**config.mk**
```make
export PLATFORM = ihp-sg13g2
export DESIGN_NAME = uart_tx_arbiter_flat
export DESIGN_NICKNAME = d
export VERILOG_FILES = /design/src/rtl/uart_tx_arbiter_if.sv /design/src/rtl/uart_tx_arbiter.sv /design/src/flat_wrapper.sv
export SDC_FILE = /design/constraint.sdc
export NUM_CORES = 1
export LEC_CHECK = 0
export BUFFER_PORTS_ARGS = -buffer_cell sg13g2_buf_2
export CAP_MARGIN = 0
export CORE_UTILIZATION = 46
export DETAILED_ROUTE_END_ITERATION = 10
export HOLD_SLACK_MARGIN = 0.08
export PLACE_DENSITY = 0.77
export SLEW_MARGIN = 20
export SYNTH_ARGS = -nofsm -noshare
export SYNTH_HDL_FRONTEND = slang
export SYNTH_SLANG_ARGS = --single-unit
```
**constraint.sdc**
```tcl
create_clock -name clock -period 1.14 [get_ports clock]
set_input_delay 0.228 -clock clock [delete_from_list [all_inputs] [get_ports clock]]
set_output_delay 0.228 -clock clock [all_outputs]
set_load 0.005 [all_outputs]
```
**src/rtl/uart_tx_arbiter_if.sv**
```systemverilog
// Handshake bundle between byte requesters, the arbiter and uart_tx.
// slave: arbiter side; master: requesters plus uart_tx side.
interface uart_tx_arbiter_if #(
  parameter int NUM_REQ = 4,
  parameter int ID_W    = $clog2(NUM_REQ)
);
  logic [NUM_REQ-1:0]   req_valid;
  logic [8*NUM_REQ-1:0] req_data;
  logic [NUM_REQ-1:0]   req_last;
  logic [NUM_REQ-1:0]   req_ready;
  logic [7:0]           tx_byte;
  logic                 tx_trigger;
  logic                 tx_ready;
  logic [ID_W-1:0]      grant_id;
  logic                 busy;
  logic                 stall_drop;

  modport slave (
    input  req_valid, req_data, req_last, tx_ready,
    output req_ready, tx_byte, tx_trigger,
    output grant_id, busy, stall_drop
  );

  modport master (
    output req_valid, req_data, req_last, tx_ready,
    input  req_ready, tx_byte, tx_trigger,
    input  grant_id, busy, stall_drop
  );
endinterface

```
**src/rtl/uart_tx_arbiter.sv**
```systemverilog
// Packet-level round-robin arbiter sharing one uart_tx among NUM_REQ
// byte-stream requesters. Ports: clock, reset (sync, active-high) and
// bus (uart_tx_arbiter_if.slave: req_valid/req_data/req_last/req_ready,
// tx_byte/tx_trigger/tx_ready, grant_id, busy, stall_drop).
// Define UART_ARB_HEADER_EN to prefix each packet with an 8'hA0|id byte.
module uart_tx_arbiter #(
  parameter int NUM_REQ      = 4,
  parameter int STALL_CYCLES = 255
) (
  input  logic             clock,
  input  logic             reset,
  uart_tx_arbiter_if.slave bus
);

  localparam int ID_W = $clog2(NUM_REQ);
  localparam int CW   = ID_W + 1;
  localparam int SC_W = (STALL_CYCLES > 1) ? $clog2(STALL_CYCLES) : 1;
  localparam logic [SC_W-1:0] STALL_LAST =
    SC_W'((STALL_CYCLES > 0) ? STALL_CYCLES - 1 : 0);

`ifdef UART_ARB_HEADER_EN
  typedef enum logic [2:0] {
    S_IDLE, S_HDR, S_LOAD, S_FIRE, S_WAIT
  } state_t;
`else
  typedef enum logic [2:0] {
    S_IDLE, S_LOAD, S_FIRE, S_WAIT
  } state_t;
`endif

  state_t           state;
  logic [ID_W-1:0]  rr_ptr;
  logic [ID_W-1:0]  grant_id;
  logic [ID_W-1:0]  pick;
  logic [CW-1:0]    cand;
  logic [7:0]       tx_byte;
  logic             tx_trigger;
  logic             busy;
  logic             stall_drop;
  logic             last_r;
  logic [SC_W-1:0]  stall_cnt;
  logic [NUM_REQ-1:0] ready;
  logic [7:0]       data_arr [NUM_REQ];
  logic [7:0]       g_data;
  logic             g_valid;
  logic             g_last;

  for (genvar i = 0; i < NUM_REQ; i++) begin : g_unpack
    assign data_arr[i] = bus.req_data[8*i +: 8];
  end

  assign g_data  = data_arr[grant_id];
  assign g_valid = bus.req_valid[grant_id];
  assign g_last  = bus.req_last[grant_id];

  // Scan downward so the lowest offset from rr_ptr+1 wins last.
  always_comb begin
    pick = '0;
    cand = '0;
    for (int k = NUM_REQ; k >= 1; k--) begin
      cand = {1'b0, rr_ptr} + CW'(k);
      if (cand >= CW'(NUM_REQ))
        cand = cand - CW'(NUM_REQ);
      if (bus.req_valid[cand[ID_W-1:0]])
        pick = cand[ID_W-1:0];
    end
  end

  always_comb begin
    ready = '0;
    if (state == S_LOAD)
      ready[grant_id] = 1'b1;
  end

  always_ff @(posedge clock) begin
    if (reset) begin
      state      <= S_IDLE;
      rr_ptr     <= ID_W'(NUM_REQ - 1);
      grant_id   <= '0;
      tx_byte    <= '0;
      tx_trigger <= 1'b0;
      busy       <= 1'b0;
      stall_drop <= 1'b0;
      last_r     <= 1'b0;
      stall_cnt  <= '0;
    end else begin
      tx_trigger <= 1'b0;
      stall_drop <= 1'b0;
      unique case (state)
        S_IDLE: begin
          if (|bus.req_valid && bus.tx_ready) begin
            grant_id  <= pick;
            stall_cnt <= '0;
            busy      <= 1'b1;
`ifdef UART_ARB_HEADER_EN
            tx_byte    <= 8'hA0 | 8'(pick);
            tx_trigger <= 1'b1;
            state      <= S_HDR;
`else
            state      <= S_LOAD;
`endif
          end
        end
`ifdef UART_ARB_HEADER_EN
        S_HDR: begin
          last_r <= 1'b0;
          state  <= S_WAIT;
        end
`endif
        S_LOAD: begin
          if (g_valid) begin
            tx_byte    <= g_data;
            last_r     <= g_last;
            stall_cnt  <= '0;
            tx_trigger <= 1'b1;
            state      <= S_FIRE;
          end else if (STALL_CYCLES != 0 &&
                       stall_cnt == STALL_LAST) begin
            stall_drop <= 1'b1;
            stall_cnt  <= '0;
            rr_ptr     <= grant_id;
            busy       <= 1'b0;
            state      <= S_IDLE;
          end else begin
            stall_cnt <= stall_cnt + 1'b1;
          end
        end
        S_FIRE: begin
          state <= S_WAIT;
        end
        S_WAIT: begin
          // uart_tx drops ready on the edge ending FIRE/HDR.
          if (bus.tx_ready) begin
            if (last_r) begin
              rr_ptr <= grant_id;
              busy   <= 1'b0;
              state  <= S_IDLE;
            end else begin
              state <= S_LOAD;
            end
          end
        end
        default: state <= S_IDLE;
      endcase
    end
  end

  assign bus.req_ready  = ready;
  assign bus.tx_byte    = tx_byte;
  assign bus.tx_trigger = tx_trigger;
  assign bus.grant_id   = grant_id;
  assign bus.busy       = busy;
  assign bus.stall_drop = stall_drop;

endmodule
```
**src/flat_wrapper.sv**
```systemverilog
// flat-port wrapper written by rule: the top's interface ports become plain ports
module uart_tx_arbiter_flat 
#(
  parameter int NUM_REQ      = 4,
  parameter int STALL_CYCLES = 255
)
  (clock, reset, bus_req_valid, bus_req_data, bus_req_last, bus_tx_ready, bus_req_ready, bus_tx_byte, bus_tx_trigger, bus_grant_id, bus_busy, bus_stall_drop);
  uart_tx_arbiter_if #(.NUM_REQ(NUM_REQ)) bus_i ();
  input  logic clock;
  input  logic reset;
  input wire logic [$bits(bus_i.req_valid)-1:0] bus_req_valid;
  input wire logic [$bits(bus_i.req_data)-1:0] bus_req_data;
  input wire logic [$bits(bus_i.req_last)-1:0] bus_req_last;
  input wire logic [$bits(bus_i.tx_ready)-1:0] bus_tx_ready;
  output wire logic [$bits(bus_i.req_ready)-1:0] bus_req_ready;
  output wire logic [$bits(bus_i.tx_byte)-1:0] bus_tx_byte;
  output wire logic [$bits(bus_i.tx_trigger)-1:0] bus_tx_trigger;
  output wire logic [$bits(bus_i.grant_id)-1:0] bus_grant_id;
  output wire logic [$bits(bus_i.busy)-1:0] bus_busy;
  output wire logic [$bits(bus_i.stall_drop)-1:0] bus_stall_drop;
  assign bus_i.req_valid = bus_req_valid;
  assign bus_i.req_data = bus_req_data;
  assign bus_i.req_last = bus_req_last;
  assign bus_i.tx_ready = bus_tx_ready;
  assign bus_req_ready = bus_i.req_ready;
  assign bus_tx_byte = bus_i.tx_byte;
  assign bus_tx_trigger = bus_i.tx_trigger;
  assign bus_grant_id = bus_i.grant_id;
  assign bus_busy = bus_i.busy;
  assign bus_stall_drop = bus_i.stall_drop;
  uart_tx_arbiter #(.NUM_REQ(NUM_REQ), .STALL_CYCLES(STALL_CYCLES)) u_core (.clock(clock), .reset(reset), .bus(bus_i));
endmodule
```
==> results of run 1 <==
==> synth_stat cells, drive strengths merged <==
cell	n
mux2	3
mux4	10
a21oi	20
xnor2	3
nand4	3
a22oi	2
and4	2
nand2b	4
or3	1
o21ai	11
or4	1
dfrbpq	26
nand2	27
and3	1
nand3	3
nor2	14
inv	8
nor2b	6
tiehi	1
and2	1
a21o	2
nor3	11
buf	8
==> per-layer routing <==
metal   global-route usage [%]  vias to the layer above
Metal5                       0                        -
Metal4                       0                        0
Metal3                    9.36                       14
Metal2                    18.7                      617
Metal1                       -                      838
==> power groups by stage <==
stage	sequential (mW)	combinational, mW	clock (mW)
floorplan	1.30	0.151	0
finish	1.28	0.292	0.357
global placement	1.30	0.278	0
global route	1.28	0.323	0.400
detailed placement	1.30	0.281	0
CTS	1.28	0.283	0.370
==> area by class of cell <==
class | instances | area, sq um
flip-flops and latches | 26 | 1280
multi-input cells | 125 | 1470
repair buffers | 96 | 846
fillers | 317 | 2010
inverters | 8 | 43.5
clock buffers | 5 | 72.6
clock inverters | 2 | 10.9
tie cells | 26 | 189
==> worst min-delay path, cell delays in order (launching register included) <==
cell and delay [ps]:
dfrbpq_1 180, nand2_1 30, a21oi_1 50
==> registers in the layout, summed over array words and instances (netlist names) <==
signal                 count
u_core.bus.tx_byte         8
u_core.stall_cnt           8
u_core.bus.grant_id        2
u_core.rr_ptr              2
u_core.state               2
u_core.bus.busy            1
u_core.bus.stall_drop      1
u_core.bus.tx_trigger      1
u_core.last_r              1
==> logic make-up (layout without fill, tap and decap cells) <==
kind of cell / after synthesis / after routing
AO/OA/AOI/OAI: 35 / 35
XOR/XNOR: 3 / 3
buffers and inverters: 16 / 111
flip-flops: 26 / 26
multiplexers: 13 / 13
other: 1 / 26
AND/OR/NAND/NOR: 74 / 74
==> worst paths after layout <==
path                               start                    end  cells past startpoint
setup / recovery  u_core.bus.grant_id[1]    u_core.stall_cnt[2]                      6
hold / removal     u_core.bus.tx_byte[3]  u_core.bus.tx_byte[3]                      2
setup reg to reg  u_core.bus.grant_id[1]    u_core.stall_cnt[2]                      6
hold reg to reg    u_core.bus.tx_byte[3]  u_core.bus.tx_byte[3]                      2
==> what timing repair did <==
item | in CTS | in global routing
resized for setup | 1 | 12
setup endpoints to repair | 2 | 12
setup buffers | 0 | 5
pin swaps | 0 | 8
gates cloned | 0 | 0
==> metrics by stage <==
step | power, mW | setup WS [ps]
after floorplan | 1.45 | 2.69
after global placement | 1.57 | 4.07
after detailed placement | 1.58 | -44.2
after CTS | 1.93 | 13.4
after global routing | 2.01 | -34.5
final | 1.93 | 44.3
==> results.json, run 1 <==
{
  "die-area_sq_mm": 0.0129,
  "critPathTopFamily": "simple AND/OR/NAND/NOR gates",
  "power.internal_mw": 1.59,
  "drive_above_1_share_pct": 29.5,
  "cp.arrival_ps": 1170,
  "cap_viol_max_count": 0,
  "ys_types": 29,
  "slew_violations": 0,
  "synth_top_area_share_pct": 44.6,
  "start_util_pct": 48.3,
  "crit_required_ps": 1210,
  "wl_um": 6050,
  "ir_drop_uv": 2900,
  "h-tree-depth": 2,
  "syn_area_sq_mm": 0.00286,
  "yosys-mux-area-fraction_pct": 15.2,
  "tap_cells": 0,
  "max_freq_mhz": 913,
  "syn_inst": 168,
  "clk_pin_slew_worst_paths_ps": 50,
  "finalInstanceArea_sq_mm": 0.00391,
  "utilization_pct": 66.1,
  "setup_viol": 0,
  "layout_common_cells": "65 x buf_2, 28 x buf_1, 26 x nand2_1, 26 x tiehi, 23 x dfrbpq_1",
  "globalplace.congestion": 0.507,
  "place_area_sq_mm": 0.00375,
  "crit_fanout": 6,
  "fin_nets": 331,
  "num_vias": 1469,
  "ys_seq_elements": 26,
  "fin_crit_sh_pct": 96.1,
  "worstHoldPathType": "reg2reg",
  "wl_metal4_um": 31,
  "path_buf_inv": 1,
  "synth-simple-area-share_pct": 22.4,
  "instances_no_fill": 288,
  "maxSlewHeadroom_pct": 89.7,
  "power.share.clock_pct": 18.5,
  "antenna_found_initial": 0,
  "synthTopCellsByArea": "dfrbpq_1 45%, mux4_1 13%, nand2_1 6.9%",
  "root_buffer": "buf_4",
  "grt.total_usage_pct": 6.73,
  "p_switching_mw": 0.336,
  "clk_latency_ps": 190,
  "die_width_um": 114,
  "synth_compound_area_share_pct": 11.5,
  "clock-sinks": 26,
  "yosysSeqAreaShare_pct": 44.6,
  "combPwrFrac_pct": 15.1,
  "rrSetupSlack_ps": 40,
  "cp_slowest_cell": "mux4_1",
  "avgRoutedWirePerCell_um": 21.0,
  "start_kind": "flip-flop",
  "dpl.hpwl_um": 5010,
  "synth-xor-area-share_pct": 1.52,
  "period_needed_ps": 1100,
  "synth_comb_area_leader": "simple AND/OR/NAND/NOR gates",
  "highest_layer": "Metal4",
  "first_pass_iters": 4,
  "rows": 20,
  "antennaDiodeCount": 0,
  "ctsLongestPathBuffers": 2,
  "syn_avg_cell_area_sq_um": 17.0,
  "area_delta_synth_final_pct": 36.8,
  "p_leak_nw": 144,
  "layout_commonest_cell": "buf_2",
  "hold_buffers": 0,
  "tns_ps": 0,
  "yosysWarnings": 1,
  "die_h_um": 114,
  "numPortBuffers": 59,
  "dr_wl_metal3_um": 2340,
  "io_pins": 60,
  "critPathKind": "reg2reg",
  "fanout_violations": 0,
  "antenna_left": 0,
  "crit_path_max_incr_delay_ps": 240,
  "p_seq_share_pct": 66.4,
  "cts_tree": "done",
  "cts_buffers": 5,
  "hold_viol_final": 0,
  "grt_pass1_vias": 1529,
  "pwr_density_cell_mw_per_mm2": 494,
  "core_sq_mm": 0.00591,
  "viasPerCell": 5.10,
  "wirelength_metal2_um": 3680,
  "cp-end-kind": "flip-flop",
  "grt.overflow.total": 0,
  "grt_start_max_net_pins": 9,
  "finClkSkew_ps": 6.66,
  "worst_pin_slew_ps": 259,
  "drcViolationCount": 0,
  "p_sw_share_pct": 17.4,
  "grt_pass1_wl_um": 9560,
  "path_cells": "mux4_1 -> or3_2 -> nor2_2 -> buf_1 -> nand2_1 -> o21ai_1",
  "hold_slack_ps": 298,
  "placed_cells": 276,
  "drtIter0Drc": 67,
  "rsz0062_at_grt": "yes",
  "status": "complete, no violations",
  "synth_top_area_cell": "dfrbpq_1"
}
No activity file was read; power rests on OpenSTA's default activity.
==> run 2: changes to the inputs <==
CORE_MARGIN = 22   (was default)
==> run 2 against run 1 <==
Die area grew 16%. Combinational power grew 3%. Non-clock buffer count shrank 5. Critical path depth unchanged. Via count rose by 2.9%. Utilization increased by 0.061 points. Critical path type unchanged. Final cell count is 1.7% lower. Clock skew grew 1.7 ps. Sequential cell count is the same. Count of clock-buffer cells in the layout is the same. Hold slack worse by 87 ps. Power is 0.70% higher.
==> results.json, run 2 (synthesized netlist as in run 1, its figures left out) <==
{
  "p_switching_mw": 0.343,
  "die_h_um": 123,
  "ir_drop_uv": 3360,
  "die_width_um": 123,
  "clk_latency_ps": 200,
  "numPortBuffers": 59,
  "cts_tree": "done",
  "root_buffer": "buf_4",
  "wl_um": 6610,
  "grt_start_max_net_pins": 9,
  "die-area_sq_mm": 0.0151,
  "dpl_worst_slack_ps": -43.9,
  "clk_pin_slew_worst_paths_ps": 50,
  "slew_violations": 0,
  "cap_viol_max_count": 0,
  "tap_cells": 0,
  "utilization_pct": 66.1,
  "wl_metal4_um": 151,
  "dr_wl_metal3_um": 2450,
  "crit_fanout": 5,
  "antennaDiodeCount": 0,
  "rows": 20,
  "drtIter0Drc": 74,
  "hold_viol_final": 0,
  "viasPerCell": 5.34,
  "max_freq_mhz": 904,
  "period_needed_ps": 1110,
  "layout_commonest_cell": "buf_2",
  "hold_buffers": 0,
  "start_kind": "flip-flop",
  "io_pins": 60,
  "grt_pass1_vias": 1550,
  "power.internal_mw": 1.60,
  "core_sq_mm": 0.00591,
  "antenna_left": 0,
  "ctsLongestPathBuffers": 2,
  "first_pass_iters": 4,
  "finalWorstSetupSlack_ps": 34.2,
  "worstHoldPathType": "in2reg",
  "grt.overflow.total": 0,
  "top_regs": "u_core.bus.tx_byte (8), u_core.stall_cnt (8)",
  "h-tree-depth": 2,
  "globalplace.congestion": 0.525,
  "start_util_pct": 48.3,
  "fin_nets": 326,
  "p_seq_share_pct": 66.0,
  "critPathKind": "reg2reg",
  "layout_common_cells": "65 x buf_2, 26 x nand2_1, 26 x tiehi",
  "pwr_density_cell_mw_per_mm2": 497,
  "finalPower_mw": 1.94,
  "setup_viol": 0,
  "wirelength_metal2_um": 4020,
  "status": "complete, no violations",
  "rsz0062_at_grt": "yes",
  "cp.arrival_ps": 1170,
  "p_sw_share_pct": 17.6,
  "combPwrFrac_pct": 15.5,
  "power.share.clock_pct": 18.4,
  "worst_pin_slew_ps": 258,
  "highest_layer": "Metal4",
  "num_vias": 1511,
  "drive_above_1_share_pct": 30.7,
  "cp-end-kind": "flip-flop",
  "finClkSkew_ps": 8.35,
  "fanout_violations": 0,
  "maxSlewHeadroom_pct": 89.7,
  "dpl.hpwl_um": 5280,
  "p_leak_nw": 146,
  "grt.total_usage_pct": 5.92,
  "grt_pass1_wl_um": 9920,
  "antenna_found_initial": 0,
  "clock-sinks": 26,
  "fin_crit_sh_pct": 97.0,
  "area_delta_synth_final_pct": 37.0,
  "avgRoutedWirePerCell_um": 23.4,
  "drcViolationCount": 0,
  "crit_required_ps": 1200,
  "cts_buffers": 5
}
run 2: cell types whose count changed in the layout (fill, tap and decap cells not counted):
| cell | change |
|---|---|
| nor2_2 | -1 |
| nor2_1 | +1 |
| buf_8 | +2 |
| nand2b_1 | -1 |
| or3_1 | +1 |
| nor3_2 | +1 |
| buf_1 | -7 |
| or3_2 | -1 |
| nand2b_2 | +1 |
| nor3_1 | -1 |
run 2: power by group through the flow:
stage	registers [mW]	clock network, mW	logic [mW]
after floorplan	1.30	0	0.151
after global placement	1.30	0	0.275
after detailed placement	1.30	0	0.280
after CTS	1.28	0.376	0.286
after global routing	1.28	0.408	0.329
final	1.28	0.358	0.302
run 2: layout make-up:
type                       instances  area (sq um)
inverter                           8          43.5
sequential                        26          1280
clock buffer                       5          72.6
timing repair buffer              91           842
clock inverter                     2          10.9
fill                             308          2000
tie                               26           189
multi-input combinational        125          1480
run 2: worst max-delay path: stages, from the launching register on:
cell      delay, ps
dfrbpq_2        210
mux4_1          230
or3_1           180
buf_1           100
nor3_2          110
o21ai_1          80
o21ai_1          50
run 2: per-layer routing:
metal / up-vias / GRT usage, %
Metal1: 828 / -
Metal2: 648 / 16.6
Metal3: 35 / 8.19
Metal4: 0 / 0
Metal5: - / 0
run 2: stage by stage:
stage                     TNS (ps)  hold slack [ps]  instances  cell area, sq um
final                            0              211        283              3910
after global routing         -57.5              194        283              3910
after CTS                        0              195        281              3830
after detailed placement      -123              291        271              3710
after global placement       -3.41              286        271              3710
after floorplan                  0              285        193              3040
run 2: timing repair:
item,in CTS,in global routing
pin swaps,1,4
resized for setup,5,13
hold endpoints to repair,0,0
setup buffers,3,2
endpoints found under the setup margin,8,24
run 2: path summary, 6_finish.rpt:
check | from | to | slack (ps) | cells after the start
setup / recovery | u_core.bus.grant_id[1] | u_core.stall_cnt[2] | 30 | 6
hold / removal | reset | u_core.bus.busy | 210 | 2
setup reg to reg | u_core.bus.grant_id[1] | u_core.stall_cnt[2] | 30 | 6
hold reg to reg | u_core.bus.tx_byte[6] | u_core.bus.tx_byte[6] | 300 | 2
==> run 3: changes to the inputs <==
PLACE_DENSITY = default   (was 0.77)
PLACE_DENSITY_LB_ADDON = 0.08   (was default)
==> run 3 against run 2 <==
Power up 0.26%. Global-route usage is essentially flat. Die area unchanged. Worst setup slack got worse by 26 ps. Largest cell class unchanged. Design area rose by 0.32%. First-iteration DRC count is 4.1% higher. Final cell count unchanged. Hold slack better by 89 ps. Non-clock buffer count unchanged. Utilization up 0.21 points. Sequential power about the same.
==> results.json, run 3 (synthesized netlist as in run 1, its figures left out) <==
{
  "worstHoldPathType": "reg2reg",
  "root_buffer": "buf_4",
  "multi_input_comb_area_sq_mm": 0.00146,
  "hold_depth": 2,
  "fillers": 319,
  "tns_ps": 0,
  "clk_pin_slew_worst_paths_ps": 50,
  "die_h_um": 123,
  "critPathTopFamily": "simple AND/OR/NAND/NOR gates",
  "hold_buffers": 0,
  "place_area_sq_mm": 0.00371,
  "numPortBuffers": 59,
  "fin_nets": 326,
  "drtIter0Drc": 77,
  "start_util_pct": 48.3,
  "reg2regPathDepth": 6,
  "ctsLongestPathBuffers": 2,
  "utilization_pct": 66.3,
  "status": "complete, no violations",
  "clock-sinks": 26,
  "worst_pin_slew_ps": 239,
  "drcViolationCount": 0,
  "critPathKind": "reg2reg",
  "hold_viol_final": 0,
  "grt_pass1_wl_um": 9880,
  "maxSlewHeadroom_pct": 90.5,
  "layout_common_cells": "64 x buf_2, 27 x nand2_1, 26 x tiehi",
  "cpMostUsedCell": "o21ai_1",
  "pwr_density_cell_mw_per_mm2": 497,
  "cts_tree": "done",
  "avgRoutedWirePerCell_um": 22.8,
  "finalWorstSetupSlack_ps": 8.26,
  "drive_above_1_share_pct": 29.7,
  "area_delta_synth_final_pct": 37.4,
  "crit_path_max_incr_delay_ps": 270,
  "regArea_sq_mm": 0.00128,
  "p_leak_nw": 143,
  "crit_required_ps": 1210,
  "viasPerCell": 5.20,
  "top_regs": "u_core.bus.tx_byte (8), u_core.stall_cnt (8)",
  "first_pass_iters": 5,
  "die_width_um": 123,
  "fanout_violations": 0,
  "rows": 20,
  "dpl_worst_slack_ps": -30.1,
  "cap_viol_max_count": 0,
  "wl_um": 6440,
  "num_vias": 1471,
  "hold_slack_ps": 299,
  "cp_slowest_cell": "mux4_1",
  "hold_path_end": "u_core.bus.tx_byte[2]",
  "ir_drop_uv": 2800,
  "h-tree-depth": 2,
  "grt_start_max_net_pins": 9,
  "finalPower_mw": 1.95,
  "dpl.hpwl_um": 5250,
  "tap_cells": 0,
  "clk_latency_ps": 190,
  "setup_viol": 0,
  "timing.rr.start": "u_core.bus.grant_id[1]",
  "cts_buffers": 5,
  "finalInstanceArea_sq_mm": 0.00392,
  "grt.overflow.total": 0,
  "io_pins": 60,
  "antenna_found_initial": 0,
  "die-area_sq_mm": 0.0151,
  "antennaDiodeCount": 0,
  "finClkSkew_ps": 5.45,
  "period_needed_ps": 1130,
  "slew_violations": 0,
  "path_buf_inv": 1,
  "grt.total_usage_pct": 5.89,
  "core_sq_mm": 0.00591,
  "max_freq_mhz": 884,
  "instances_no_fill": 283,
  "cp.arrival_ps": 1200,
  "placed_cells": 271,
  "rrSetupSlack_ps": 8,
  "holdCritStartpoint": "u_core.bus.tx_byte[2]",
  "r2r-end": "u_core.stall_cnt[4]",
  "path_cells": "mux4_1 -> or3_1 -> buf_1 -> nor3_1 -> o21ai_1 -> o21ai_1",
  "layout_commonest_cell": "buf_2",
  "crit_fanout": 5,
  "antenna_left": 0,
  "globalplace.congestion": 0.580,
  "rsz0062_at_grt": "yes",
  "cp-end-kind": "flip-flop",
  "start_kind": "flip-flop",
  "fin_crit_sh_pct": 99.3,
  "grt_pass1_vias": 1522
}
==> run 3: cell count changes in the layout (fill, tap and decap cells not counted) <==
cell and delta:
buf_8 +2, buf_2 -1, nor2_1 +2, nand2_2 -1, nand2_1 +1, buf_4 -1
nor2_2 -2
==> run 3: worst max-delay path by stage <==
stage | start | to | slack, ps | cells past startpoint
finish | u_core.bus.grant_id[1] | u_core.stall_cnt[4] | 8 | 6
global placement | bus_req_valid[3] | u_core.stall_cnt[4] | -0.8 | 6
CTS | u_core.state[1] | bus_req_ready[1] | 7 | 5
detailed placement | bus_req_valid[3] | u_core.stall_cnt[4] | -30 | 6
global route | u_core.bus.grant_id[1] | u_core.stall_cnt[4] | -50 | 5
floorplan | u_core.bus.grant_id[1] | u_core.stall_cnt[4] | 3 | 7
==> run 3: timing repair <==
item | CTS | global route
gates resized for setup | 7 | 9
pin swaps | 0 | 1
hold endpoints to repair | 0 | 0
endpoints found under the setup margin | 6 | 12
setup buffers | 0 | 5
==> run 3: area by class of cell <==
class / count / area share, %
Timing Repair Buffer: 91 / 22.1
Clock inverter: 2 / 0.277
Tie cell: 26 / 4.81
Multi-Input combinational cell: 125 / 37.3
Clock buffer: 5 / 1.85
Inverter: 8 / 1.11
Sequential cell: 26 / 32.6
==> run 3: worst register-to-register path, stage by stage (launching register included) <==
cell      delay, ps
dfrbpq_2        220
mux4_1          270
or3_1           200
buf_1            90
nor3_1          110
o21ai_1          80
o21ai_1          40
==> run 3: power breakdown <==
part / switching, mW / internal, mW / total, mW
Sequential: 0.0160 / 1.27 / 1.28
Combinational: 0.131 / 0.169 / 0.300
Clock: 0.198 / 0.168 / 0.366
==> run 3: metal layers <==
layer	wire [um]	up-vias	global-route usage, %
Metal1	-	827	-
Metal2	3500	618	15.1
Metal3	2710	26	9.11
Metal4	231	0	0.154
Metal5	0	-	0
